This design was run with modified .lib files in place of the original ASAP7 PDK's. Gate delays, capacitances and power were changed (see the excerpt below), so these are not the results of the original ASAP7. The PDK's .lef, .gds and wire RC files are unchanged.

$ cat src/rtl/freelist_ckpt_pkg.sv
// Shared constants and types for the checkpointed physical-register free list.
// Default configuration lives here; the top derives its own widths from its parameters.
package freelist_ckpt_pkg;

  localparam int unsigned DEF_WIDTH    = 2;
  localparam int unsigned DEF_PRF_SIZE = 64;
  localparam int unsigned DEF_ARF_SIZE = 32;
  localparam int unsigned DEF_NUM_CKPT = 4;

  localparam int unsigned FL_SIZE = DEF_PRF_SIZE - DEF_ARF_SIZE;
  localparam int unsigned PTR_W   = $clog2(FL_SIZE) + 1;
  localparam int unsigned TAG_W   = $clog2(DEF_PRF_SIZE);
  localparam int unsigned CKPT_W  = $clog2(DEF_NUM_CKPT);

  typedef logic [PTR_W-1:0]  fl_ptr_t;
  typedef logic [CKPT_W-1:0] ckpt_id_t;
  typedef logic [TAG_W-1:0]  tag_t;

endpackage

$ cat src/rtl/freelist_ckpt_bank.sv
// Branch checkpoint storage: one registered write port, one combinational read port.
module freelist_ckpt_bank #(
  parameter int unsigned NumCkpt = 4,
  parameter int unsigned PtrW    = 6
) (
  input  logic                       clk_i,
  input  logic                       rst_i,
  input  logic                       we_i,
  input  logic [$clog2(NumCkpt)-1:0] wid_i,
  input  logic [PtrW-1:0]            wdata_i,
  input  logic [$clog2(NumCkpt)-1:0] rid_i,
  output logic [PtrW-1:0]            rdata_o
);

  logic [PtrW-1:0] slot_q [NumCkpt];
  logic [PtrW-1:0] slot_d [NumCkpt];

  always_comb begin
    slot_d = slot_q;
    if (we_i) slot_d[wid_i] = wdata_i;
  end

  always_ff @(posedge clk_i or posedge rst_i) begin
    if (rst_i) begin
      for (int unsigned i = 0; i < NumCkpt; i++) slot_q[i] <= '0;
    end else begin
      slot_q <= slot_d;
    end
  end

  assign rdata_o = slot_q[rid_i];

endmodule

$ cat src/rtl/freelist_ckpt.sv
// Multi-lane circular free list of PRF tags with branch checkpoints and flush recovery.
module freelist_ckpt
  import freelist_ckpt_pkg::*;
#(
  parameter int unsigned WIDTH    = DEF_WIDTH,
  parameter int unsigned PRF_SIZE = DEF_PRF_SIZE,
  parameter int unsigned ARF_SIZE = DEF_ARF_SIZE,
  parameter int unsigned NUM_CKPT = DEF_NUM_CKPT
) (
  input  logic                                     clock,
  input  logic                                     reset,
  input  logic [WIDTH-1:0]                         disp_en,
  output logic [WIDTH-1:0][$clog2(PRF_SIZE)-1:0]   free_tag,
  output logic [WIDTH-1:0]                         free_valid,
  output logic [$clog2(PRF_SIZE-ARF_SIZE):0]       avail_cnt,
  input  logic [WIDTH-1:0]                         retire_en,
  input  logic [WIDTH-1:0][$clog2(PRF_SIZE)-1:0]   retire_tag,
  input  logic                                     ckpt_save,
  input  logic [$clog2(NUM_CKPT)-1:0]              ckpt_id,
  input  logic                                     restore_en,
  input  logic [$clog2(NUM_CKPT)-1:0]              restore_id,
  input  logic                                     flush_en,
  output logic                                     err
);

  localparam int unsigned FlSize = PRF_SIZE - ARF_SIZE;
  localparam int unsigned IdxW   = $clog2(FlSize);
  localparam int unsigned PtrW   = IdxW + 1;
  localparam int unsigned TagW   = $clog2(PRF_SIZE);

  // Advance a {wrap, index} pointer by k; the index wraps at FlSize, not 2^IdxW.
  function automatic logic [PtrW-1:0] ptr_add(logic [PtrW-1:0] p, int unsigned k);
    int unsigned s;
    logic        w;
    s = 32'(p[IdxW-1:0]) + k;
    w = p[PtrW-1];
    if (s >= FlSize) begin
      s = s - FlSize;
      w = ~w;
    end
    return {w, IdxW'(s)};
  endfunction

  function automatic logic [PtrW-1:0] ptr_diff(logic [PtrW-1:0] t, logic [PtrW-1:0] h);
    int unsigned d;
    d = 32'(t[IdxW-1:0]) - 32'(h[IdxW-1:0]);
    if (t[PtrW-1] != h[PtrW-1]) d = d + FlSize;
    return PtrW'(d);
  endfunction

  logic [TagW-1:0] entry_q [FlSize];
  logic [TagW-1:0] entry_d [FlSize];
  logic [PtrW-1:0] head_q, head_d, tail_q, tail_d;
  logic [PtrW-1:0] nhead, slot_rd, avail;
  logic            err_q, err_d;
  logic            underflow, overflow, ckpt_we;
  logic [PtrW-1:0] wptr;
  int unsigned     n_disp, n_ret, room;

  freelist_ckpt_bank #(
    .NumCkpt (NUM_CKPT),
    .PtrW    (PtrW)
  ) u_bank (
    .clk_i   (clock),
    .rst_i   (reset),
    .we_i    (ckpt_we),
    .wid_i   (ckpt_id),
    .wdata_i (nhead),
    .rid_i   (restore_id),
    .rdata_o (slot_rd)
  );

  always_comb begin
    avail = ptr_diff(tail_q, head_q);
    for (int unsigned i = 0; i < WIDTH; i++) begin
      free_valid[i] = 32'(avail) > i;
      free_tag[i]   = entry_q[ptr_add(head_q, i)];
    end
  end

  assign avail_cnt = avail;
  assign err       = err_q;

  always_comb begin
    n_disp    = 0;
    underflow = 1'b0;
    for (int unsigned i = 0; i < WIDTH; i++) begin
      if (disp_en[i]) begin
        if (free_valid[i]) n_disp = n_disp + 1;
        else               underflow = 1'b1;
      end
    end
    nhead = ptr_add(head_q, n_disp);

    // Room is judged against registered occupancy; excess retires are dropped.
    room     = FlSize - 32'(avail);
    n_ret    = 0;
    overflow = 1'b0;
    wptr     = tail_q;
    entry_d  = entry_q;
    for (int unsigned i = 0; i < WIDTH; i++) begin
      if (retire_en[i]) begin
        if (n_ret < room) begin
          wptr                      = ptr_add(tail_q, n_ret);
          entry_d[wptr[IdxW-1:0]]   = retire_tag[i];
          n_ret                     = n_ret + 1;
        end else begin
          overflow = 1'b1;
        end
      end
    end
    tail_d = ptr_add(tail_q, n_ret);

    ckpt_we = 1'b0;
    if (flush_en) begin
      head_d = {~tail_d[PtrW-1], tail_d[IdxW-1:0]};
    end else if (restore_en) begin
      head_d = slot_rd;
    end else begin
      head_d  = nhead;
      ckpt_we = ckpt_save;
    end

    err_d = err_q | overflow | (underflow & ~flush_en & ~restore_en);
  end

  always_ff @(posedge clock or posedge reset) begin
    if (reset) begin
      for (int unsigned i = 0; i < FlSize; i++) entry_q[i] <= TagW'(ARF_SIZE + i);
      head_q <= '0;
      tail_q <= {1'b1, {IdxW{1'b0}}};
      err_q  <= 1'b0;
    end else begin
      entry_q <= entry_d;
      head_q  <= head_d;
      tail_q  <= tail_d;
      err_q   <= err_d;
    end
  end

endmodule

$ cat config.mk
export PLATFORM = asap7
export DESIGN_NAME = freelist_ckpt
export DESIGN_NICKNAME = d
export VERILOG_FILES = /design/src/rtl/freelist_ckpt_pkg.sv /design/src/rtl/freelist_ckpt_bank.sv /design/src/rtl/freelist_ckpt.sv
export SDC_FILE = /design/constraint.sdc
export NUM_CORES = 1
export LEC_CHECK = 0
export BC_NLDM_LIB_FILES = /design/modified/asap7sc7p5t_AO_RVT_FF_nldm_211120.lib /design/modified/asap7sc7p5t_INVBUF_RVT_FF_nldm_220122.lib /design/modified/asap7sc7p5t_OA_RVT_FF_nldm_211120.lib /design/modified/asap7sc7p5t_SIMPLE_RVT_FF_nldm_211120.lib /design/modified/asap7sc7p5t_SEQ_RVT_FF_nldm_220123.lib
export BUFFER_PORTS_ARGS = -buffer_cell BUFx2_ASAP7_75t_R
export CAP_MARGIN = 20
export CORE_ASPECT_RATIO = 1.4
export CORE_MARGIN = 1.5
export CORE_UTILIZATION = 64
export CORNER = BC
export DETAILED_ROUTE_END_ITERATION = 6
export PLACE_DENSITY_LB_ADDON = 0.3
export SLEW_MARGIN = 20
export SYNTH_ARGS = -nofsm -noshare
export SYNTH_HDL_FRONTEND = slang
export SYNTH_SLANG_ARGS = --single-unit
$ cat constraint.sdc
# times in ps, capacitances in fF
create_clock -name clock -period 920 [get_ports clock]
set_input_delay 92 -clock clock [delete_from_list [all_inputs] [get_ports clock]]
set_output_delay 92 -clock clock [all_outputs]
set_load 10 [all_outputs]
$ cat asap7_excerpts/config.mk
# From asap7/config.mk (excerpt)
# A value set with ?= is a default, which the design's own settings replace.
export DONT_USE_CELLS          = *x1p*_ASAP7* *xp*_ASAP7*
export DONT_USE_CELLS          += SDF* ICG*
export IO_PLACER_H             ?= M4
export IO_PLACER_V             ?= M5
export MIN_ROUTING_LAYER       ?= M2
export MIN_CLK_ROUTING_LAYER   ?= M4
export MAX_ROUTING_LAYER       ?= M7
$ cat asap7_excerpts/tech.lef
# From asap7/lef/asap7_tech_1x_201209.lef (excerpt)
LAYER M1
  TYPE ROUTING ;
  DIRECTION VERTICAL ;
  PITCH 0.036 ;
  WIDTH 0.018 ;
END M1
LAYER M2
  TYPE ROUTING ;
  DIRECTION HORIZONTAL ;
  WIDTH 0.018 ;
  PITCH 0.045 0.036 ;
END M2
LAYER M3
  TYPE ROUTING ;
  DIRECTION VERTICAL ;
  PITCH 0.036 ;
  WIDTH 0.018 ;
END M3
LAYER M4
  TYPE ROUTING ;
  DIRECTION HORIZONTAL ;
  PITCH 0.048 ;
  WIDTH 0.024 ;
END M4
LAYER M5
  TYPE ROUTING ;
  DIRECTION VERTICAL ;
  PITCH 0.048 ;
  WIDTH 0.024 ;
END M5
LAYER M6
  TYPE ROUTING ;
  DIRECTION HORIZONTAL ;
  PITCH 0.064 ;
  WIDTH 0.032 ;
END M6
LAYER M7
  TYPE ROUTING ;
  DIRECTION VERTICAL ;
  PITCH 0.064 ;
  WIDTH 0.032 ;
  TYPE ROUTING ;
  DIRECTION VERTICAL ;
END M7
# From asap7/lef/asap7sc7p5t_28_R_1x_220121a.lef (excerpt)
SITE asap7sc7p5t
  CLASS CORE ;
  SIZE 0.054 BY 0.270 ;
END asap7sc7p5t
$ cat asap7_excerpts/setRC.tcl
# From asap7/setRC.tcl (excerpt)
# Resistance in kohm and capacitance in fF, per um of wire. Final timing uses extracted values instead.
set_layer_rc -layer M2 -resistance 4.62311E-02 -capacitance 1.84542E-01
set_layer_rc -layer M3 -resistance 3.63251E-02 -capacitance 1.53955E-01
set_layer_rc -layer M4 -resistance 2.03083E-02 -capacitance 1.89434E-01
set_layer_rc -layer M5 -resistance 1.93005E-02 -capacitance 1.71593E-01
set_layer_rc -layer M6 -resistance 1.18619E-02 -capacitance 1.76146E-01
set_layer_rc -layer M7 -resistance 1.25311E-02 -capacitance 1.47030E-01
set_wire_rc -signal -resistance 3.23151E-02 -capacitance 1.73323E-01
set_wire_rc -clock -resistance 5.13971E-02 -capacitance 1.44549E-01
$ cat asap7_excerpts/modified/cells.lib
/* modified .lib (not the original values) */
/* Excerpt of the modified library that the flow read. It holds, for a selection of cell families,
   the type with the most total area after synthesis of the first run. Some cells of the worst setup
   path after layout of the first run are included. Delay tables are given for some arcs of that
   path, cut to the rows and columns near its slews and loads. Of an arc's conditions, only those
   that set its delay on the path are kept. Further tables are examples, with their first few index
   points only. All files have the units and conditions of the first. Other cells, attributes and
   tables are omitted. */
/* /design/modified/asap7sc7p5t_AO_RVT_FF_nldm_211120.lib (modified) */
library (asap7sc7p5t_AO_RVT_FF_nldm_211120) {
  delay_model : table_lookup;
  capacitive_load_unit (1,ff);
  leakage_power_unit : "1pW";
  time_unit : "1ps";
  voltage_unit : "1V";
  nom_voltage : 0.77;
  lu_table_template (delay_template_7x7_x1) {
    variable_1 : input_net_transition;
    variable_2 : total_output_net_capacitance;
  }
  power_lut_template (power_template_7x7_x1) {
    variable_1 : input_transition_time;
    variable_2 : total_output_net_capacitance;
  }
  cell (AO21x1_ASAP7_75t_R) {
    area : 0.08748;
    pin (Y) {
      direction : output;
      function : "(A1 * A2) + (B)";
      timing () {
        related_pin : "A1";
        timing_sense : positive_unate;
        timing_type : combinational;
        cell_fall (delay_template_7x7_x1) {
          index_1 ("10, 20, 40");
          index_2 ("0.72, 1.44");
          values ( \
            "24.8844, 28.333", \
            "29.4289, 32.9059", \
            "36.0782, 39.6334" \
          );
        }
      }
    }
    pin (A1) {
      direction : input;
      capacitance : 0.545607;
      rise_capacitance : 0.545607;
      fall_capacitance : 0.538205;
    }
    pin (A2) {
      direction : input;
      capacitance : 0.558072;
      rise_capacitance : 0.558072;
      fall_capacitance : 0.557921;
    }
    pin (B) {
      direction : input;
      capacitance : 0.558327;
      rise_capacitance : 0.5516;
      fall_capacitance : 0.558327;
    }
  }
  cell (AO222x2_ASAP7_75t_R) {
    area : 0.17496;
    leakage_power () {
      value : 186.687;
    }
    pin (Y) {
      direction : output;
      function : "(A1 * A2) + (B1 * B2) + (C1 * C2)";
      internal_power () {
        related_pin : "C2";
        when : "(!A1 * !A2 * !B1 * !B2 * C1)";
        rise_power (power_template_7x7_x1) {
          index_1 ("5, 10");
          index_2 ("1.44, 2.88");
          values ( \
            "0.272741, 0.282796", \
            "0.266984, 0.276861" \
          );
        }
      }
    }
    pin (A1) {
      direction : input;
      capacitance : 0.538568;
      rise_capacitance : 0.531751;
      fall_capacitance : 0.538568;
    }
    pin (A2) {
      direction : input;
      capacitance : 0.50853;
      rise_capacitance : 0.50853;
      fall_capacitance : 0.508403;
    }
    pin (B1) {
      direction : input;
      capacitance : 0.535192;
      rise_capacitance : 0.528963;
      fall_capacitance : 0.535192;
    }
    pin (B2) {
      direction : input;
      capacitance : 0.49435;
      rise_capacitance : 0.49435;
      fall_capacitance : 0.493566;
    }
    pin (C1) {
      direction : input;
      capacitance : 0.574079;
      rise_capacitance : 0.574079;
      fall_capacitance : 0.573988;
    }
    pin (C2) {
      direction : input;
      capacitance : 0.536231;
      rise_capacitance : 0.536231;
      fall_capacitance : 0.529918;
    }
  }
}
/* /design/modified/asap7sc7p5t_INVBUF_RVT_FF_nldm_220122.lib (modified) */
library (asap7sc7p5t_INVBUF_RVT_FF_nldm_211120) {
  lu_table_template (delay_template_7x7_x1) {
    variable_1 : input_net_transition;
    variable_2 : total_output_net_capacitance;
  }
  cell (BUFx2_ASAP7_75t_R) {
    area : 0.0729;
    leakage_power () {
      value : 108.723;
    }
    pin (Y) {
      direction : output;
      function : "A";
      timing () {
        related_pin : "A";
        timing_sense : positive_unate;
        timing_type : combinational;
        cell_rise (delay_template_7x7_x1) {
          index_1 ("10, 20");
          index_2 ("5.76, 11.52");
          values ( \
            "25.5662, 35.1092", \
            "28.8969, 38.4386" \
          );
        }
      }
    }
    pin (A) {
      direction : input;
      capacitance : 0.559731;
      rise_capacitance : 0.559731;
      fall_capacitance : 0.559405;
    }
  }
  cell (INVx1_ASAP7_75t_R) {
    area : 0.04374;
    leakage_power () {
      value : 47.2935;
    }
    pin (Y) {
      direction : output;
      function : "!A";
    }
    pin (A) {
      direction : input;
      capacitance : 0.594833;
      rise_capacitance : 0.5948;
      fall_capacitance : 0.594833;
    }
  }
  cell (INVx2_ASAP7_75t_R) {
    area : 0.05832;
    pin (Y) {
      direction : output;
      function : "!A";
      timing () {
        related_pin : "A";
        timing_sense : negative_unate;
        timing_type : combinational;
        cell_rise (delay_template_7x7_x1) {
          index_1 ("80, 160");
          index_2 ("5.76, 11.52, 23.04, 46.08");
          values ( \
            "29.0018, 41.6746, 60.6328, 91.7505", \
            "39.358, 56.492, 81.9284, 119.829" \
          );
        }
      }
    }
    pin (A) {
      direction : input;
      capacitance : 1.14879;
      rise_capacitance : 1.14796;
      fall_capacitance : 1.14879;
    }
  }
}
/* /design/modified/asap7sc7p5t_OA_RVT_FF_nldm_211120.lib (modified) */
library (asap7sc7p5t_OA_RVT_FF_nldm_211120) {
  lu_table_template (delay_template_7x7_x1) {
    variable_1 : input_net_transition;
    variable_2 : total_output_net_capacitance;
  }
  power_lut_template (power_template_7x7_x1) {
    variable_1 : input_transition_time;
    variable_2 : total_output_net_capacitance;
  }
  cell (OA211x2_ASAP7_75t_R) {
    area : 0.11664;
    leakage_power () {
      value : 168.101;
    }
    pin (Y) {
      direction : output;
      function : "(A1 * B * C) + (A2 * B * C)";
      internal_power () {
        related_pin : "C";
        when : "(!A1 * A2 * B)";
        rise_power (power_template_7x7_x1) {
          index_1 ("5, 10, 20");
          index_2 ("1.44, 2.88");
          values ( \
            "0.331363, 0.340026", \
            "0.32829, 0.33666", \
            "0.324476, 0.331547" \
          );
        }
      }
    }
    pin (A1) {
      direction : input;
      capacitance : 0.524931;
      rise_capacitance : 0.52054;
      fall_capacitance : 0.524931;
    }
    pin (A2) {
      direction : input;
      capacitance : 0.553306;
      rise_capacitance : 0.552965;
      fall_capacitance : 0.553306;
    }
    pin (B) {
      direction : input;
      capacitance : 0.423906;
      rise_capacitance : 0.423906;
      fall_capacitance : 0.417382;
    }
    pin (C) {
      direction : input;
      capacitance : 0.433843;
      rise_capacitance : 0.433843;
      fall_capacitance : 0.425968;
    }
  }
  cell (OA22x2_ASAP7_75t_R) {
    area : 0.1458;
    pin (Y) {
      direction : output;
      function : "(A1 * B1) + (A1 * B2) + (A2 * B1) + (A2 * B2)";
      timing () {
        related_pin : "A2";
        timing_sense : positive_unate;
        timing_type : combinational;
        when : "(!A1 * B1 * !B2)";
        cell_fall (delay_template_7x7_x1) {
          index_1 ("80, 160");
          index_2 ("1.44, 2.88");
          values ( \
            "42.9608, 46.5684", \
            "55.3705, 59.3353" \
          );
        }
      }
    }
    pin (A1) {
      direction : input;
      capacitance : 0.59249;
      rise_capacitance : 0.585074;
      fall_capacitance : 0.59249;
    }
    pin (A2) {
      direction : input;
      capacitance : 0.630103;
      rise_capacitance : 0.629809;
      fall_capacitance : 0.630103;
    }
    pin (B1) {
      direction : input;
      capacitance : 0.546307;
      rise_capacitance : 0.546307;
      fall_capacitance : 0.545972;
    }
    pin (B2) {
      direction : input;
      capacitance : 0.59966;
      rise_capacitance : 0.59966;
      fall_capacitance : 0.593272;
    }
  }
}
/* /design/modified/asap7sc7p5t_SIMPLE_RVT_FF_nldm_211120.lib (modified) */
library (asap7sc7p5t_SIMPLE_RVT_FF_nldm_250407) {
  lu_table_template (delay_template_7x7) {
    variable_1 : input_net_transition;
    variable_2 : total_output_net_capacitance;
  }
  cell (AND3x1_ASAP7_75t_R) {
    area : 0.08748;
    cell_leakage_power : 100.592;
    leakage_power () {
      value : 100.592;
    }
    pin (Y) {
      direction : output;
      function : "(A * B * C)";
      timing () {
        related_pin : "A";
        timing_sense : positive_unate;
        timing_type : combinational;
        cell_rise (delay_template_7x7) {
          index_1 ("5, 10, 20");
          index_2 ("0.72, 1.44");
          values ( \
            "16.5154, 19.1996", \
            "17.8321, 20.5013", \
            "20.442, 23.1253" \
          );
        }
      }
    }
    pin (A) {
      direction : input;
      capacitance : 0.777453;
      rise_capacitance : 0.776382;
      fall_capacitance : 0.777453;
    }
    pin (B) {
      direction : input;
      capacitance : 0.728812;
      rise_capacitance : 0.728812;
      fall_capacitance : 0.715518;
    }
    pin (C) {
      direction : input;
      capacitance : 0.768046;
      rise_capacitance : 0.768046;
      fall_capacitance : 0.753839;
    }
  }
  cell (FAx1_ASAP7_75t_R) {
    area : 0.20412;
    cell_leakage_power : 170.153;
    leakage_power () {
      value : 170.153;
    }
    pin (CON) {
      direction : output;
      function : "(!A * !B) + (!A * !CI) + (!B * !CI)";
      timing () {
        related_pin : "A";
        timing_sense : negative_unate;
        timing_type : combinational;
        cell_rise (delay_template_7x7) {
          index_1 ("5, 10");
          index_2 ("0.72, 1.44");
          values ( \
            "20.0859, 25.4912", \
            "22.0226, 27.446" \
          );
        }
      }
    }
    pin (SN) {
      direction : output;
      function : "(A * B * !CI) + (A * !B * CI) + (!A * B * CI) + (!A * !B * !CI)";
    }
    pin (A) {
      direction : input;
      capacitance : 2.24761;
      rise_capacitance : 2.24761;
      fall_capacitance : 2.24554;
    }
    pin (B) {
      direction : input;
      capacitance : 2.46618;
      rise_capacitance : 2.46258;
      fall_capacitance : 2.46618;
    }
    pin (CI) {
      direction : input;
      capacitance : 1.81642;
      rise_capacitance : 1.81394;
      fall_capacitance : 1.81642;
    }
  }
  cell (NAND2x1_ASAP7_75t_R) {
    area : 0.08748;
    cell_leakage_power : 138.743;
    leakage_power () {
      value : 138.743;
    }
    pin (Y) {
      direction : output;
      function : "(!A) + (!B)";
      timing () {
        related_pin : "B";
        timing_sense : negative_unate;
        timing_type : combinational;
        cell_fall (delay_template_7x7) {
          index_1 ("80, 160");
          index_2 ("5.76, 11.52, 23.04, 46.08");
          values ( \
            "35.7846, 53.754, 81.5314, 133.03", \
            "44.726, 68.6932, 104.896, 160.69" \
          );
        }
      }
    }
    pin (A) {
      direction : input;
      capacitance : 1.13293;
      rise_capacitance : 1.13293;
      fall_capacitance : 1.09758;
    }
    pin (B) {
      direction : input;
      capacitance : 1.13458;
      rise_capacitance : 1.13289;
      fall_capacitance : 1.13458;
    }
  }
  cell (NOR2x1_ASAP7_75t_R) {
    area : 0.08748;
    cell_leakage_power : 72.9379;
    leakage_power () {
      value : 72.9379;
    }
    pin (Y) {
      direction : output;
      function : "(!A * !B)";
      timing () {
        related_pin : "B";
        timing_sense : negative_unate;
        timing_type : combinational;
        cell_rise (delay_template_7x7) {
          index_1 ("10, 20");
          index_2 ("0.72, 1.44, 2.88, 5.76");
          values ( \
            "8.15933, 10.4674, 14.7027, 22.9793", \
            "10.1218, 13.2118, 18.1689, 26.4866" \
          );
        }
      }
    }
    pin (A) {
      direction : input;
      capacitance : 1.10033;
      rise_capacitance : 1.06328;
      fall_capacitance : 1.10033;
    }
    pin (B) {
      direction : input;
      capacitance : 1.11523;
      rise_capacitance : 1.11523;
      fall_capacitance : 1.11325;
    }
  }
  cell (OR3x1_ASAP7_75t_R) {
    area : 0.08748;
    cell_leakage_power : 141.245;
    leakage_power () {
      value : 141.245;
    }
    pin (Y) {
      direction : output;
      function : "(A) + (B) + (C)";
      timing () {
        related_pin : "A";
        timing_sense : positive_unate;
        timing_type : combinational;
        cell_rise (delay_template_7x7) {
          index_1 ("5, 10");
          index_2 ("0.72, 1.44, 2.88");
          values ( \
            "11.0839, 13.3934, 17.722", \
            "12.6453, 14.9577, 19.2947" \
          );
        }
      }
    }
    pin (A) {
      direction : input;
      capacitance : 0.817119;
      rise_capacitance : 0.817119;
      fall_capacitance : 0.815584;
    }
    pin (B) {
      direction : input;
      capacitance : 0.766484;
      rise_capacitance : 0.751825;
      fall_capacitance : 0.766484;
    }
    pin (C) {
      direction : input;
      capacitance : 0.807835;
      rise_capacitance : 0.791454;
      fall_capacitance : 0.807835;
    }
  }
  cell (TIEHIx1_ASAP7_75t_R) {
    area : 0.04374;
    cell_leakage_power : 0.838901;
    leakage_power () {
      value : 0.838901;
    }
    pin (H) {
      direction : output;
      function : "1";
    }
  }
  cell (XNOR2x2_ASAP7_75t_R) {
    area : 0.16038;
    cell_leakage_power : 265.508;
    leakage_power () {
      value : 265.508;
    }
    pin (Y) {
      direction : output;
      function : "(A * B) + (!A * !B)";
      timing () {
        related_pin : "A";
        timing_sense : non_unate;
        timing_type : combinational;
        cell_rise (delay_template_7x7) {
          index_1 ("5, 10, 20");
          index_2 ("1.44, 2.88");
          values ( \
            "32.1397, 35.6542", \
            "33.9306, 37.4534", \
            "37.065, 40.5833" \
          );
        }
      }
    }
    pin (A) {
      direction : input;
      capacitance : 1.37444;
      rise_capacitance : 1.3663;
      fall_capacitance : 1.37444;
    }
    pin (B) {
      direction : input;
      capacitance : 1.28821;
      rise_capacitance : 1.28821;
      fall_capacitance : 1.16614;
    }
  }
}
/* /design/modified/asap7sc7p5t_SEQ_RVT_FF_nldm_220123.lib (modified) */
library (asap7sc7p5t_SEQ_RVT_FF_nldm_220123) {
  lu_table_template (delay_template_7x7) {
    variable_1 : input_net_transition;
    variable_2 : total_output_net_capacitance;
  }
  power_lut_template (passive_power_template_7x1) {
    variable_1 : input_transition_time;
  }
  cell (DFFASRHQNx1_ASAP7_75t_R) {
    area : 0.37908;
    leakage_power () {
      value : 350.835;
    }
    pin (QN) {
      direction : output;
      function : "IQN";
      timing () {
        related_pin : "CLK";
        timing_sense : non_unate;
        timing_type : rising_edge;
        cell_fall (delay_template_7x7) {
          index_1 ("10, 20");
          index_2 ("2.88, 5.76");
          values ( \
            "68.5782, 82.2534", \
            "72.5607, 86.2366" \
          );
        }
      }
    }
    pin (CLK) {
      direction : input;
      capacitance : 0.417616;
      rise_capacitance : 0.417616;
      fall_capacitance : 0.417455;
      internal_power () {
        when : "(!D * !RESETN * !SETN * !QN)";
        rise_power (passive_power_template_7x1) {
          index_1 ("5, 10, 20");
          values ( \
            "0.27429, 0.270321, 0.266477" \
          );
        }
      }
    }
    pin (D) {
      direction : input;
      capacitance : 0.517446;
      rise_capacitance : 0.517446;
      fall_capacitance : 0.515024;
    }
    pin (RESETN) {
      direction : input;
      capacitance : 0.666414;
      rise_capacitance : 0.666414;
      fall_capacitance : 0.664251;
    }
    pin (SETN) {
      direction : input;
      capacitance : 0.966502;
      rise_capacitance : 0.964551;
      fall_capacitance : 0.966502;
    }
    ff (IQN,IQNN) {
      clear : "!SETN";
      clocked_on : "CLK";
      next_state : "!D";
      preset : "!RESETN";
    }
  }
}
Results with the modified .lib:
# Word level (Yosys, flattened, before mapping)

Cells that the tools add are included.

Bits in registers: 229
Latch bits: 0
RAM bits: 0
Memory bits (read-only): 0
Bits of input ports: 25
Output and inout port bits: 21
Logic and storage cells: 149
Memories: 0

Add/subtract/negate cells: 15
Multiply operators: 0
Div/mod/pow operators: 0
Order comparisons: 19
Equal/unequal tests: 1
Shifts and indexed selects: 0
Multiplexer cells: 57
Bitwise logic cells: 15
Reductions and logical operators: 3

Operators with widths:

| cell                                                        | number |
|---|---|
| 2-to-1 mux 192 bit                                          | 4 |
| bitwise mux 192 bit                                         | 2 |
| 2-to-1 mux 32 bit                                           | 4 |
| 2-to-1 mux 6 bit                                            | 12 |
| adder 32 x 1 -> 32 bit (second input constant)              | 2 |
| adder 5 x 32 -> 32 bit                                      | 2 |
| >= comparator 32 x 6 -> 1 bit (second input constant)       | 2 |
| binary-select mux 6 bit (select 5 bit)                      | 2 |
| demux 6 bit (select 5 bit)                                  | 2 |
| 2-to-1 mux 5 bit                                            | 10 |
| less-than comparator 1 x 32 -> 1 bit (first input constant) | 1 |
| less-than comparator 32 bit                                 | 1 |
| subtractor 5 x 1 -> 5 bit (second input constant)           | 6 |
| bitwise mux 24 bit                                          | 1 |
| >= comparator 6 bit (second input constant)                 | 4 |
| 2-to-1 mux 1 bit                                            | 18 |
| >= comparator 7 x 6 -> 1 bit (second input constant)        | 2 |
| inverter 6 -> 7 bit                                         | 2 |
| binary-select mux 6 bit (select 2 bit)                      | 1 |
| demux 6 bit (select 2 bit)                                  | 1 |
| >= comparator 5 x 6 -> 1 bit (second input constant)        | 2 |
| > comparator 6 x 1 -> 1 bit (second input constant)         | 2 |
| less-than comparator 6 x 1 -> 1 bit (second input constant) | 2 |
| inverter 5 -> 6 bit                                         | 2 |
| 13 further kinds                                            | 23 |

# Logic depth before layout (Yosys ltp)

Gate-level depths: netlist of the first run.

Depth after elaboration: 20
Mapped depth: 18
Mapped depth without buffers: 17

# By module

From an unflattened synthesis of the first run, not the netlist that was laid out.

Cells, all modules: 1760
Area, all modules: 231.239 um2

By module, submodules not included:

| module             | times used | cells each | area each (um2) | seq. area each (um2) |
|---|---|---|---|---|
| freelist_ckpt      | 1          | 1621       | 211.847         | 77.711 |
| freelist_ckpt_bank | 1          | 139        | 19.391          | 9.098 |

# Least setup slack after synthesis of the first run

No wires, ideal clock.

Path kind: register to register
Start: reg head_q[1]
End: reg head_q[2]
Setup time: 21.2 ps
Arrival: 665.1 ps
Data required time: 898.8 ps
Path slack: 233.7 ps
Cell stages (with the launch flop): 11
Path buffers: 2
Path through: DFFASRHQNx1 > INVx1 > BUFx2 > BUFx2 > FAx1 > OR4x1 > AO21x1 > OA211x2 > OA21x2 > XNOR2x2 > OA211x2

RTL lines:

| item                                                                              | line                                     | source |
|---|---|---|
| from (decl)                                                                       | freelist_ckpt.sv:53                      | `logic [PtrW-1:0] head_q, head_d, tail_q, tail_d;` |
| from (signal assigned)                                                            | freelist_ckpt.sv:130                     | `head_q <= '0;` |
| from (signal assigned)                                                            | freelist_ckpt.sv:135                     | `head_q <= head_d;` |
| subtractor 5 x 5 -> 6 bit *                                                       | freelist_ckpt.sv:46                      | `d = 32'(t[IdxW-1:0]) - 32'(h[IdxW-1:0]);` |
| adder 6 bit                                                                       | freelist_ckpt.sv:47                      | `if (t[PtrW-1] != h[PtrW-1]) d = d + FlSize;` |
| 2-to-1 mux 6 bit *                                                                | freelist_ckpt.sv:47                      |  |
| via avail_cnt[1]                                                                  | freelist_ckpt.sv:15                      | `output logic [$clog2(PRF_SIZE-ARF_SIZE):0] avail_cnt,` |
| > comparator 6 x 1 -> 1 bit *                                                     | freelist_ckpt.sv:76                      | `free_valid[i] = 32'(avail) > i;` |
| via free_valid[1]                                                                 | freelist_ckpt.sv:14                      | `output logic [WIDTH-1:0] free_valid,` |
| 2-to-1 mux 32 bit *                                                               | freelist_ckpt.sv:89                      | `if (free_valid[i]) n_disp = n_disp + 1;` |
| 2-to-1 mux 32 bit *                                                               | freelist_ckpt.sv:88                      | `if (disp_en[i]) begin` |
| adder 5 x 32 -> 32 bit *                                                          | freelist_ckpt.sv:35                      | `s = 32'(p[IdxW-1:0]) + k;` |
| >= comparator 32 x 6 -> 1 bit / subtractor 5 x 1 -> 5 bit (equally long branches) | freelist_ckpt.sv:37, freelist_ckpt.sv:38 |  |
| 2-to-1 mux 5 bit *                                                                | freelist_ckpt.sv:37                      | `if (s >= FlSize) begin` |
| 2-to-1 mux 6 bit *                                                                | freelist_ckpt.sv:117                     | `end else if (restore_en) begin` |
| 2-to-1 mux 6 bit *                                                                | freelist_ckpt.sv:115                     | `if (flush_en) begin` |
| via head_d[2]                                                                     | freelist_ckpt.sv:53                      |  |

The timed path passes the listed nets; every way through them passes the cells marked *.
A chain may end at the register's enable or synchronous reset.

# The excerpt's cells in the synthesized netlist of the first run

Instances and area:

| library cell     | number | area of all instances (um2) |
|---|---|---|
| DFFASRHQNx1      | 229    | 86.809 |
| AO222x2          | 115    | 20.120 |
| OA211x2          | 160    | 18.662 |
| NAND2x1          | 178    | 15.571 |
| BUFx2            | 153    | 11.154 |
| AND3x1           | 113    | 9.885 |
| INVx1            | 224    | 9.798 |
| AO21x1           | 100    | 8.748 |
| OR3x1            | 83     | 7.261 |
| NOR2x1           | 53     | 4.636 |
| XNOR2x2          | 23     | 3.689 |
| OA22x2           | 19     | 2.770 |
| FAx1             | 3      | 0.612 |
| INVx2            | 3      | 0.175 |
| TIEHIx1          | 1      | 0.044 |
| other types (29) | 374    | 42.967 |
| all cells        | 1831   | 242.903 |

# Cell delays on the worst setup path of the routed design of the first run

Extracted parasitics: loads include the wires, and delays are computed at the effective capacitance, not at the whole load.

Path kind: register to output
Clock arrival at the launching flip-flop: 80.1 ps

Arcs:

| library cell | arc       | edges        | wire delay to the input (ps) | slew at the input (ps) | load (fF) | cell delay (ps) | arrival at the output (ps) |
|---|---|---|---|---|---|---|---|
| DFFASRHQNx1  | CLK -> QN | rise -> fall | 0.0                          | 17.0                   | 3.66      | 74.9            | 155.0 |
| BUFx3        | A -> Y    | fall -> fall | 0.3                          | 44.7                   | 45.33     | 58.6            | 213.9 |
| INVx2        | A -> Y    | fall -> rise | 9.5                          | 114.3                  | 19.99     | 60.7            | 284.1 |
| BUFx3        | A -> Y    | rise -> rise | 7.3                          | 95.8                   | 35.31     | 52.5            | 343.9 |
| NAND2x1      | B -> Y    | rise -> fall | 24.1                         | 125.5                  | 22.02     | 89.9            | 457.9 |
| OA22x2       | A2 -> Y   | fall -> fall | 5.1                          | 148.6                  | 1.65      | 54.1            | 517.1 |
| AO21x1       | A2 -> Y   | fall -> fall | 0.3                          | 16.5                   | 0.73      | 26.2            | 543.7 |
| AO21x1       | A1 -> Y   | fall -> fall | 0.1                          | 12.8                   | 0.59      | 25.5            | 569.2 |
| OA211x2      | B -> Y    | fall -> fall | 0.0                          | 11.7                   | 2.31      | 37.2            | 606.5 |
| NOR2x1       | B -> Y    | fall -> rise | 0.5                          | 17.7                   | 1.81      | 13.7            | 620.6 |
| BUFx2        | A -> Y    | rise -> rise | 0.4                          | 18.4                   | 10.25     | 35.2            | 656.3 |

Arrival: 657.3 ps
Data required time: 828.0 ps
Path slack: 170.7 ps

Results with the modified .lib:
==> key figures, run 1 <==
Outcome
  – Outcome: complete, no violations

Floorplanning
  – Site Rows: 84
  – Die ar.: 507 µm²
  – Core area: 372 µm²
  – Starting Density: 0.652
  – DIE WIDTH: 19.5 µm
  – Die Ht: 26.1 µm
  – # IOs: 46

Logic synthesis
  – Largest area contributor in the netlist: DFFASRHQNx1
  – Area share of the largest cell type after synthesis: 0.357
  – Syn_area_per_cell: 0.133 µm²
  – Flops & latches, synth: 229
  – Cell Area, Synth: 243 µm²
  – Ys Warns: 1
  – Post-Syn Instances: 1831
  – Largest cells by area after synthesis: DFFASRHQNx1 (36%), AO222x2 (8.3%), OA211x2 (7.7%), NAND2x1 (6.4%), BUFx2 (4.6%)
  – Seq/Total Area, Yosys: 0.357
  – Cell variety after synth: 44

Clock network
  – Clock Tree Buf Depth: 3
  – Clk root buf: BUFx8
  – CTS Buf Count: 13
  – Cts hold-fix bufs: 0
  – CTS Sinks: 229
  – Setup bufs post-CTS: 0
  – Clock insertion delay at the later pin of the skew report: 80 ps
  – H-tree depth: 1
  – Post-cts resize count: 0
  – CTS tree: done
  – Clock-pin transition on the worst setup and hold timing paths: 17 ps

Layout
  – Diodes inserted: 0
  – Final core utilization: 0.685
  – Fraction of layout instances using a drive strength above 1: 0.315
  – Commonest non-fill, non-tap cells in the layout: DFFASRHQNx1 (229), TIEHIx1 (229), INVx1 (222), NAND2x1 (178), OA211x2 (160)
  – Nets: 2001
  – Synthesis-to-finish area growth: 5.05%

Setup path
  – Crit path required time: 828 ps
  – Critical Path Start Type: flop
  – Crit end category: primary output
  – FF-to-FF End: entry_q[83]$_DFF_PP1_
  – Arrival @ worst endpoint: 657 ps
  – R2R cell count: 10
  – R2r setup slk: 171 ps
  – Worst R2R Start: head_q[2]$_DFF_PP0_
  – Critical Path Fanout Max: 54
  – Critical path class: flop to primary output

Drt
  – Detailed Routing Iterations Pass 1: 6
  – Via count: 20.7k
  – Iteration-0 DRC Markers: 917
  – DRT M2 WL: 1770 µm
  – Routed WL: 7220 µm
  – Remaining DRCs: 0
  – M4 Wirelength: 1340 µm
  – Top sig layer: M6
  – M3 wire length: 3740 µm
  – Mean routed wirelength per cell: 3.36 µm
  – Via density: 9.65
  – Final ANT Viol Nets: 0

Power
  – Worst VDD drop: 7.49 mV
  – PD cells: 12600 nW/µm²
  – Leakage: 208 nW

STA
  – Slew at the pin closest to its max-slew limit: 219 ps
  – # setup viols final: 0
  – Fin Setup TNS: 0 ps
  – Fin crit share: 0.814
  – Period minus WS final: 749 ps
  – Worst slew margin: 0.316
  – Maximum clock rate: 1.33 GHz
  – Final Max Tran Viols: 0
  – Clk_skew: 7.01 ps
  – RSZ-0062 raised after global routing: false
  – Endpoints failing hold: 0

GRT
  – First-pass GRT wire length: 10400 µm
  – Maximum number of pins on one net before global-route repair: 95
  – Total global-route track usage: 0.163
  – Vias in the first global route: 17.5k
  – Total gr overflow: 0

Placement
  – I/O Buffers: 45
  – Post-DP HPWL: 4890 µm
  – Placer congestion estimate: 0.633

Hold path
  – Worst min-delay path category: primary input to async pin

Run
  – Max-Cap Viols: 0
## registers in the layout (all words and copies together) (netlist names)
register	flops
entry_q	192
u_bank.slot_q	24
tail_q	6
err	1
head_q	6
## layer usage
| metal | track usage | vias to the layer above |
|---|---|---|
| M7 | 0 | - |
| M6 | 0 | 0 |
| M5 | 0.0449 | 12 |
| M4 | 0.0473 | 339 |
| M3 | 0.362 | 2657 |
| M2 | 0.337 | 10900 |
| M1 | - | 6791 |
## final cells by class
type / instances / area, µm²
inverters: 228 / 10.1
well taps: 168 / 4.90
fillers: 1913 / 117
clock inverters: 6 / 0.714
repair buffers: 60 / 4.83
multi-input cells: 1212 / 134
tie cells: 229 / 10.0
flip-flops and latches: 229 / 86.8
clock buffers: 15 / 3.98
## cell families (layout without fill, tap and decap cells)
family / Yosys count / in the layout / share of synthesized area
xor gates and xnor gates: 25 / 25 / 0.0166
buffers and inverters: 389 / 309 / 0.0916
other: 1 / 229 / 0.000180
and+or+nand+nor: 564 / 564 / 0.207
AOI/OAI and AO/OA: 620 / 620 / 0.325
DFF: 229 / 229 / 0.357
adders and majority gates: 3 / 3 / 0.00252
## how the worst max path moves through the flow
| stage | cells past startpoint | endpoint | from |
|---|---|---|---|
| floorplan | 1 | entry_q[0]$_DFF_PP1_ | reset |
| detailed placement | 10 | entry_q[80]$_DFF_PP0_ | head_q[2]$_DFF_PP0_ |
| finish | 10 | free_tag[8] | head_q[1]$_DFF_PP0_ |
| global placement | 11 | entry_q[77]$_DFF_PP1_ | head_q[1]$_DFF_PP0_ |
| global route | 11 | entry_q[83]$_DFF_PP1_ | head_q[1]$_DFF_PP0_ |
| CTS | 10 | entry_q[83]$_DFF_PP1_ | head_q[2]$_DFF_PP0_ |
## where the power goes
group	switching (mW)	total, mW	internal, mW
clock network	0.121	0.248	0.127
logic	1.22	2.32	1.10
registers	0.163	0.658	0.495
## synth_stat cells, drive strengths merged
cell       instances
OR2               11
AO221             68
OA31               2
NOR2              54
NAND3              5
DFFASRHQN        229
OAI22              4
AOI22              1
OA21              87
OR5                3
AO32              22
XOR2               2
AND4              14
FA                 3
XNOR2             23
OA211            160
NAND2            180
OAI21              3
OA222             14
AO222            115
INV              228
AND2              91
AND3             114
AND5               1
OR4                8
AO211              3
AOI21             12
AO21             107
BUF              161
OA22              19
OR3               83
TIEHI              1
AO22               3
## critical path, cell delays in order, from the launching register on
cell and delay, ps:
DFFASRHQNx1 75, BUFx3 59, INVx2 61, BUFx3 52, NAND2x1 90, OA22x2 54
AO21x1 26, AO21x1 26, OA211x2 37, NOR2x1 14, BUFx2 35
## stage by stage
| stage | hold slack, ps | power (mW) | cells | instance area, µm² | worst slack (ps) |
|---|---|---|---|---|---|
| after floorplan | 63.6 | 2.65 | 2059 | 253 | 170 |
| after global placement | 65.3 | 2.90 | 2126 | 250 | 214 |
| after detailed placement | 65.7 | 2.92 | 2126 | 250 | 196 |
| after CTS | 36.1 | 3.17 | 2147 | 255 | 190 |
| after global routing | 36.4 | 3.28 | 2147 | 255 | 166 |
| final | 29.2 | 3.22 | 2147 | 255 | 171 |
No activity file was read; power rests on OpenSTA's default activity.
==> run 2: changes to the inputs <==
clock period = 750 ps   (was 920 ps; I/O delays follow)
Results with the modified .lib:
==> key figures, run 2 (synthesis results as in run 1) <==
Outcome
  – Outcome: complete, but fails checks
  – Failing checks: negative hold slack

Layout
  – Largest register FFs: 192 (unchanged)
  – Diodes inserted: 0 (unchanged)
  – Post-route cell area: 256 µm² (+0.44%)
  – Nets: 2009 (+0.40%)
  – Fraction of layout instances using a drive strength above 1: 0.318 (+0.00276)
  – Synthesis-to-finish area growth: 5.52%
  – Top flop regs: entry_q x192, u_bank.slot_q x24
  – Post-Layout Cell Count: 2155 (+0.37%)
  – Biggest register: entry_q
  – Commonest non-fill, non-tap cells in the layout: DFFASRHQNx1 (229), TIEHIx1 (229), INVx1 (222), NAND2x1 (178), OA211x2 (160)
  – Final core utilization: 0.688 (+0.00302)

STA
  – Maximum clock rate: 1.43 GHz
  – Slew at the pin closest to its max-slew limit: 268 ps (+48.5 ps)
  – Worst slew margin: 0.164 (-0.152)
  – RSZ-0062 raised after global routing: false
  – Period minus WS final: 699 ps
  – Clk_skew: 8.72 ps (+1.71 ps)
  – Worst hold slack: -0.428 ps (-29.6 ps)
  – Fin Setup TNS: 0 ps (unchanged)
  – Final setup margin: 50.6 ps (-120 ps)
  – Final Max Tran Viols: 0 (unchanged)
  – Endpoints failing hold: 3 (+3)
  – Fin crit share: 0.933
  – # setup viols final: 0 (unchanged)

Power
  – Final Power: 3.99 mW (+24%)
  – Leakage: 210 nW (+0.63%)
  – PD cells: 15600 nW/µm² (+23%)
  – Worst VDD drop: 7.83 mV (+4.6%)

Placement
  – # placed instances: 2134 (+0.38%)
  – Post-DP HPWL: 4870 µm (-0.49%)
  – Placed Area: 251 µm² (+0.33%)
  – Pre-CTS WS: 116 ps (-80.6 ps)
  – I/O Buffers: 45 (unchanged)
  – Placer congestion estimate: 0.624 (-1.4%)

GRT
  – First-pass GRT wire length: 10400 µm (-0.13%)
  – Total gr overflow: 0 (unchanged)
  – Vias in the first global route: 17.6k (+0.75%)
  – Total global-route track usage: 0.162 (-0.000726)
  – Maximum number of pins on one net before global-route repair: 121 (+27%)

Clock network
  – Clock insertion delay at the later pin of the skew report: 81 ps (about the same)
  – Post-cts resize count: 0 (unchanged)
  – H-tree depth: 1 (unchanged)
  – CTS tree: done
  – Setup bufs post-CTS: 0 (unchanged)
  – Clock Tree Buf Depth: 3 (unchanged)
  – CTS Buf Count: 13 (unchanged)
  – Clock-pin transition on the worst setup and hold timing paths: 19 ps (+2 ps)
  – Cts hold-fix bufs: 0 (unchanged)
  – CTS Sinks: 229 (unchanged)
  – Clk root buf: BUFx8

Setup path
  – Crit end category: primary output
  – Critical Path Fanout Max: 60 (+11%)
  – Critical path class: flop to primary output
  – Critical Path Start Type: flop
  – Arrival @ worst endpoint: 624 ps (-33 ps)
  – Crit path required time: 675 ps (-153 ps)

Drt
  – M4 Wirelength: 1390 µm (+3.4%)
  – Iteration-0 DRC Markers: 826 (-9.9%)
  – Via density: 9.70 (+0.57%)
  – M3 wire length: 3650 µm (-2.4%)
  – DRT M2 WL: 1780 µm (+0.45%)
  – Top sig layer: M7
  – Routed WL: 7200 µm (-0.18%)
  – Mean routed wirelength per cell: 3.34 µm (-0.55%)
  – Via count: 20.9k (+0.94%)
  – Detailed Routing Iterations Pass 1: 7 (+1)
  – Final ANT Viol Nets: 0 (unchanged)
  – Remaining DRCs: 0 (unchanged)

Floorplanning
  – Site Rows: 84 (unchanged)
  – Core area: 372 µm² (unchanged)
  – Starting Density: 0.652 (unchanged)
  – Die ar.: 507 µm² (unchanged)
  – Die Ht: 26.1 µm (unchanged)
  – DIE WIDTH: 19.5 µm (unchanged)
  – # IOs: 46 (unchanged)

Hold path
  – Worst min-delay path category: primary input to async pin

Run
  – Max-Cap Viols: 0 (unchanged)
==> run 2: changes by cell type in the layout (fill, tap and decap cells not counted), sizes merged <==
cell | previous run | this run
BUF | 75 | 87
INV | 233 | 229
==> run 2: final cells by class <==
type                            instances  area (µm²)
Tap cell                              168        4.90
Inverter                              228        10.1
Multi-Input combinational cell       1212         134
Sequential cell                       229        86.8
Tie cell                              229        10.0
Fill cell                            2004         116
Timing Repair Buffer                   68        5.64
Clock inverter                          2       0.408
Clock buffer                           19        4.59
==> run 2: worst max-delay path: stages, from the launching register on <==
cell and delay [ps]:
DFFASRHQNx1 69, BUFx6f 43, INVx2 15, BUFx3 46, NAND2x1 137, OA22x2 48
OA21x2 21, OA211x2 23, AO21x1 20, AND3x1 22, NOR2x1 14, BUFx2 34
==> run 2: path summary, 6_finish.rpt <==
check	slack, ps	start	cells past startpoint	endpoint
worst min-delay path	-0.4	reset	2	entry_q[54]$_DFF_PP0_
min in group clock	28	ckpt_id[0]	3	u_bank.slot_q[1]$_DFFE_PP0P_
worst max register to register	92	head_q[2]$_DFF_PP0_	12	entry_q[85]$_DFF_PP0_
worst min register to register	67	u_bank.slot_q[20]$_DFFE_PP0P_	2	u_bank.slot_q[20]$_DFFE_PP0P_
max in group asynchronous	518	reset	3	entry_q[137]$_DFF_PP1_
worst max-delay path	51	head_q[0]$_DFF_PP0_	11	free_tag[8]
==> run 2: layer usage <==
layer,GRT usage,up-vias
M1,-,6808
M2,0.342,11000
M3,0.354,2698
M4,0.0432,364
M5,0.0483,12
M6,0,3
M7,0.00111,-
==> run 2: power breakdown <==
| group | internal [mW] | leakage (nW) | switching [mW] |
|---|---|---|---|
| clock | 0.174 | 5.87 | 0.150 |
| combinational | 1.36 | 156 | 1.51 |
| sequential | 0.607 | 47.9 | 0.184 |
| total | 2.15 | 210 | 1.85 |
==> run 3: changes to the inputs <==
CORE_UTILIZATION = 30   (was 64)
Results with the modified .lib:
==> key figures, run 3 (synthesis results as in run 1) <==
Drt
  – Via count: 21.0k (+0.24%)
  – Remaining DRCs: 0 (unchanged)
  – Mean routed wirelength per cell: 3.80 µm (+14%)
  – Via density: 9.35 (-3.7%)
  – M3 wire length: 4620 µm (+26%)
  – Final ANT Viol Nets: 0 (unchanged)
  – Routed WL: 8520 µm (+18%)
  – Iteration-0 DRC Markers: 678 (-18%)
  – M4 Wirelength: 911 µm (-34%)
  – DRT M2 WL: 2700 µm (+52%)
  – Detailed Routing Iterations Pass 1: 5 (-2)

Layout
  – Nets: 2015 (+0.30%)
  – Top flop regs: entry_q x192, u_bank.slot_q x24
  – Biggest register: entry_q
  – Post-route cell area: 260 µm² (+1.4%)
  – Fraction of layout instances using a drive strength above 1: 0.320 (+0.00239)
  – Largest register FFs: 192 (unchanged)
  – Diodes inserted: 0 (unchanged)
  – Synthesis-to-finish area growth: 6.99%
  – Commonest non-fill, non-tap cells in the layout: DFFASRHQNx1 (229), TIEHIx1 (229), INVx1 (222), NAND2x1 (178), OA211x2 (160)

Setup path
  – Top Family by Delay on Critical Path: compound AO/OA/AOI/OAI gates
  – Slowest CP cell: NAND2x1
  – Largest stage delay, worst path: 117 ps (-20 ps)
  – Crit end category: primary output
  – Critical path class: flop to primary output
  – Worst R2R Start: tail_q[1]$_DFF_PP0_
  – Arrival @ worst endpoint: 622 ps (-2 ps)
  – Crit path required time: 675 ps (about the same)
  – CP Cell Sequence: BUFx3 > NAND2x1 > OA222x2 > AO32x1 > NAND2x1 > OA21x2 > OA21x2 > BUFx2
  – FF-to-FF End: entry_q[80]$_DFF_PP0_
  – R2r setup slk: 82 ps (-10 ps)
  – Critical Path Fanout Max: 64 (+6.7%)
  – Critical Path Start Type: flop
  – R2R cell count: 13 (+1)
  – CP bufs+invs: 2 (-2)

GRT
  – Total gr overflow: 0 (unchanged)
  – Maximum number of pins on one net before global-route repair: 102 (-16%)
  – Vias in the first global route: 17.6k (-0.15%)
  – First-pass GRT wire length: 11800 µm (+14%)
  – Total global-route track usage: 0.0979 (-0.0644)

Floorplanning
  – DIE WIDTH: 27.0 µm (+39%)
  – Starting Density: 0.302 (-0.350)
  – Die ar.: 992 µm² (+96%)
  – Die Ht: 36.7 µm (+41%)
  – # IOs: 46 (unchanged)
  – Site Rows: 124 (+48%)
  – Core area: 805 µm² (+120%)

STA
  – Period minus WS final: 697 ps (-2.26 ps)
  – Fin Setup TNS: 0 ps (unchanged)
  – Endpoints failing hold: 0 (-3)
  – Slew at the pin closest to its max-slew limit: 299 ps (+31.0 ps)
  – Maximum clock rate: 1.43 GHz (+0.32%)
  – Fin crit share: 0.930 (-0.00301)
  – Final Max Tran Viols: 0 (unchanged)
  – Clk_skew: 6.61 ps (-2.10 ps)
  – # setup viols final: 0 (unchanged)
  – Worst slew margin: 0.0671 (-0.0968)
  – RSZ-0062 raised after global routing: false

Clock network
  – Setup bufs post-CTS: 0 (unchanged)
  – CTS Sinks: 229 (unchanged)
  – Clock Tree Buf Depth: 3 (unchanged)
  – CTS tree: done
  – Clock insertion delay at the later pin of the skew report: 82 ps (about the same)
  – Clock-pin transition on the worst setup and hold timing paths: 18 ps (about the same)
  – Cts hold-fix bufs: 0 (unchanged)
  – Post-cts resize count: 0 (unchanged)
  – H-tree depth: 1 (unchanged)
  – Clk root buf: BUFx8
  – CTS Buf Count: 14 (+1)

Placement
  – Post-DP HPWL: 5730 µm (+18%)
  – Placed Area: 254 µm² (+1.0%)
  – I/O Buffers: 45 (unchanged)
  – Placer congestion estimate: 0.621 (-0.53%)

Run
  – Max-Cap Viols: 0 (unchanged)

Power
  – PD cells: 15700 nW/µm² (+1.1%)
  – Final Power: 4.09 mW (+2.5%)
  – Worst VDD drop: 3.98 mV (-49%)
  – Leakage: 211 nW (+0.81%)

Outcome
  – Outcome: complete, no violations

Hold path
  – Worst min-delay path category: primary input to async pin
## run 3: metal layers
metal,track usage,share of wire,vias to the layer above
M2,0.206,0.32,12100
M4,0.0171,0.11,200
M3,0.224,0.54,1874
M1,-,-,6821
M7,0,0,-
M6,0,0.00023,0
M5,0.0233,0.034,6
## run 3: metrics by stage
stage,std cells,util,setup slack [ps],hold slack (ps)
CTS,2241,0.323,91.7,11.7
detailed placement,2218,0.315,106,65.6
finish,2242,0.323,52.8,8.92
floorplan,2059,-,17.0,63.6
global route,2242,0.323,53.5,6.91
global placement,2218,0.315,114,65.4
## run 3: worst max path at each step
stage / cells past startpoint / startpoint / to / slack [ps]
2_1_floorplan: 1 / reset / entry_q[0]$_DFF_PP1_ / 17
5_1_grt: 8 / head_q[1]$_DFF_PP0_ / free_tag[9] / 53
3_5_place_dp: 13 / tail_q[1]$_DFF_PP0_ / entry_q[80]$_DFF_PP0_ / 106
4_1_cts: 9 / head_q[1]$_DFF_PP0_ / free_tag[6] / 92
3_3_place_gp: 13 / tail_q[1]$_DFF_PP0_ / entry_q[77]$_DFF_PP1_ / 114
6_report: 8 / head_q[1]$_DFF_PP0_ / free_tag[9] / 53
## run 3: cell type report
cell class	instances	area, µm²
sequential	229	86.8
timing repair buffer	73	6.14
tie	229	10.0
fill	3796	545
clock buffer	20	5.51
tap	248	7.23
inverter	228	10.1
multi-input combinational	1212	134
clock inverter	3	0.248
## run 3: power by group
part	switching (mW)	total [mW]	internal (mW)
Clock	0.162	0.374	0.212
Sequential	0.194	0.801	0.607
Combinational	1.55	2.92	1.37
Total	1.90	4.09	2.19
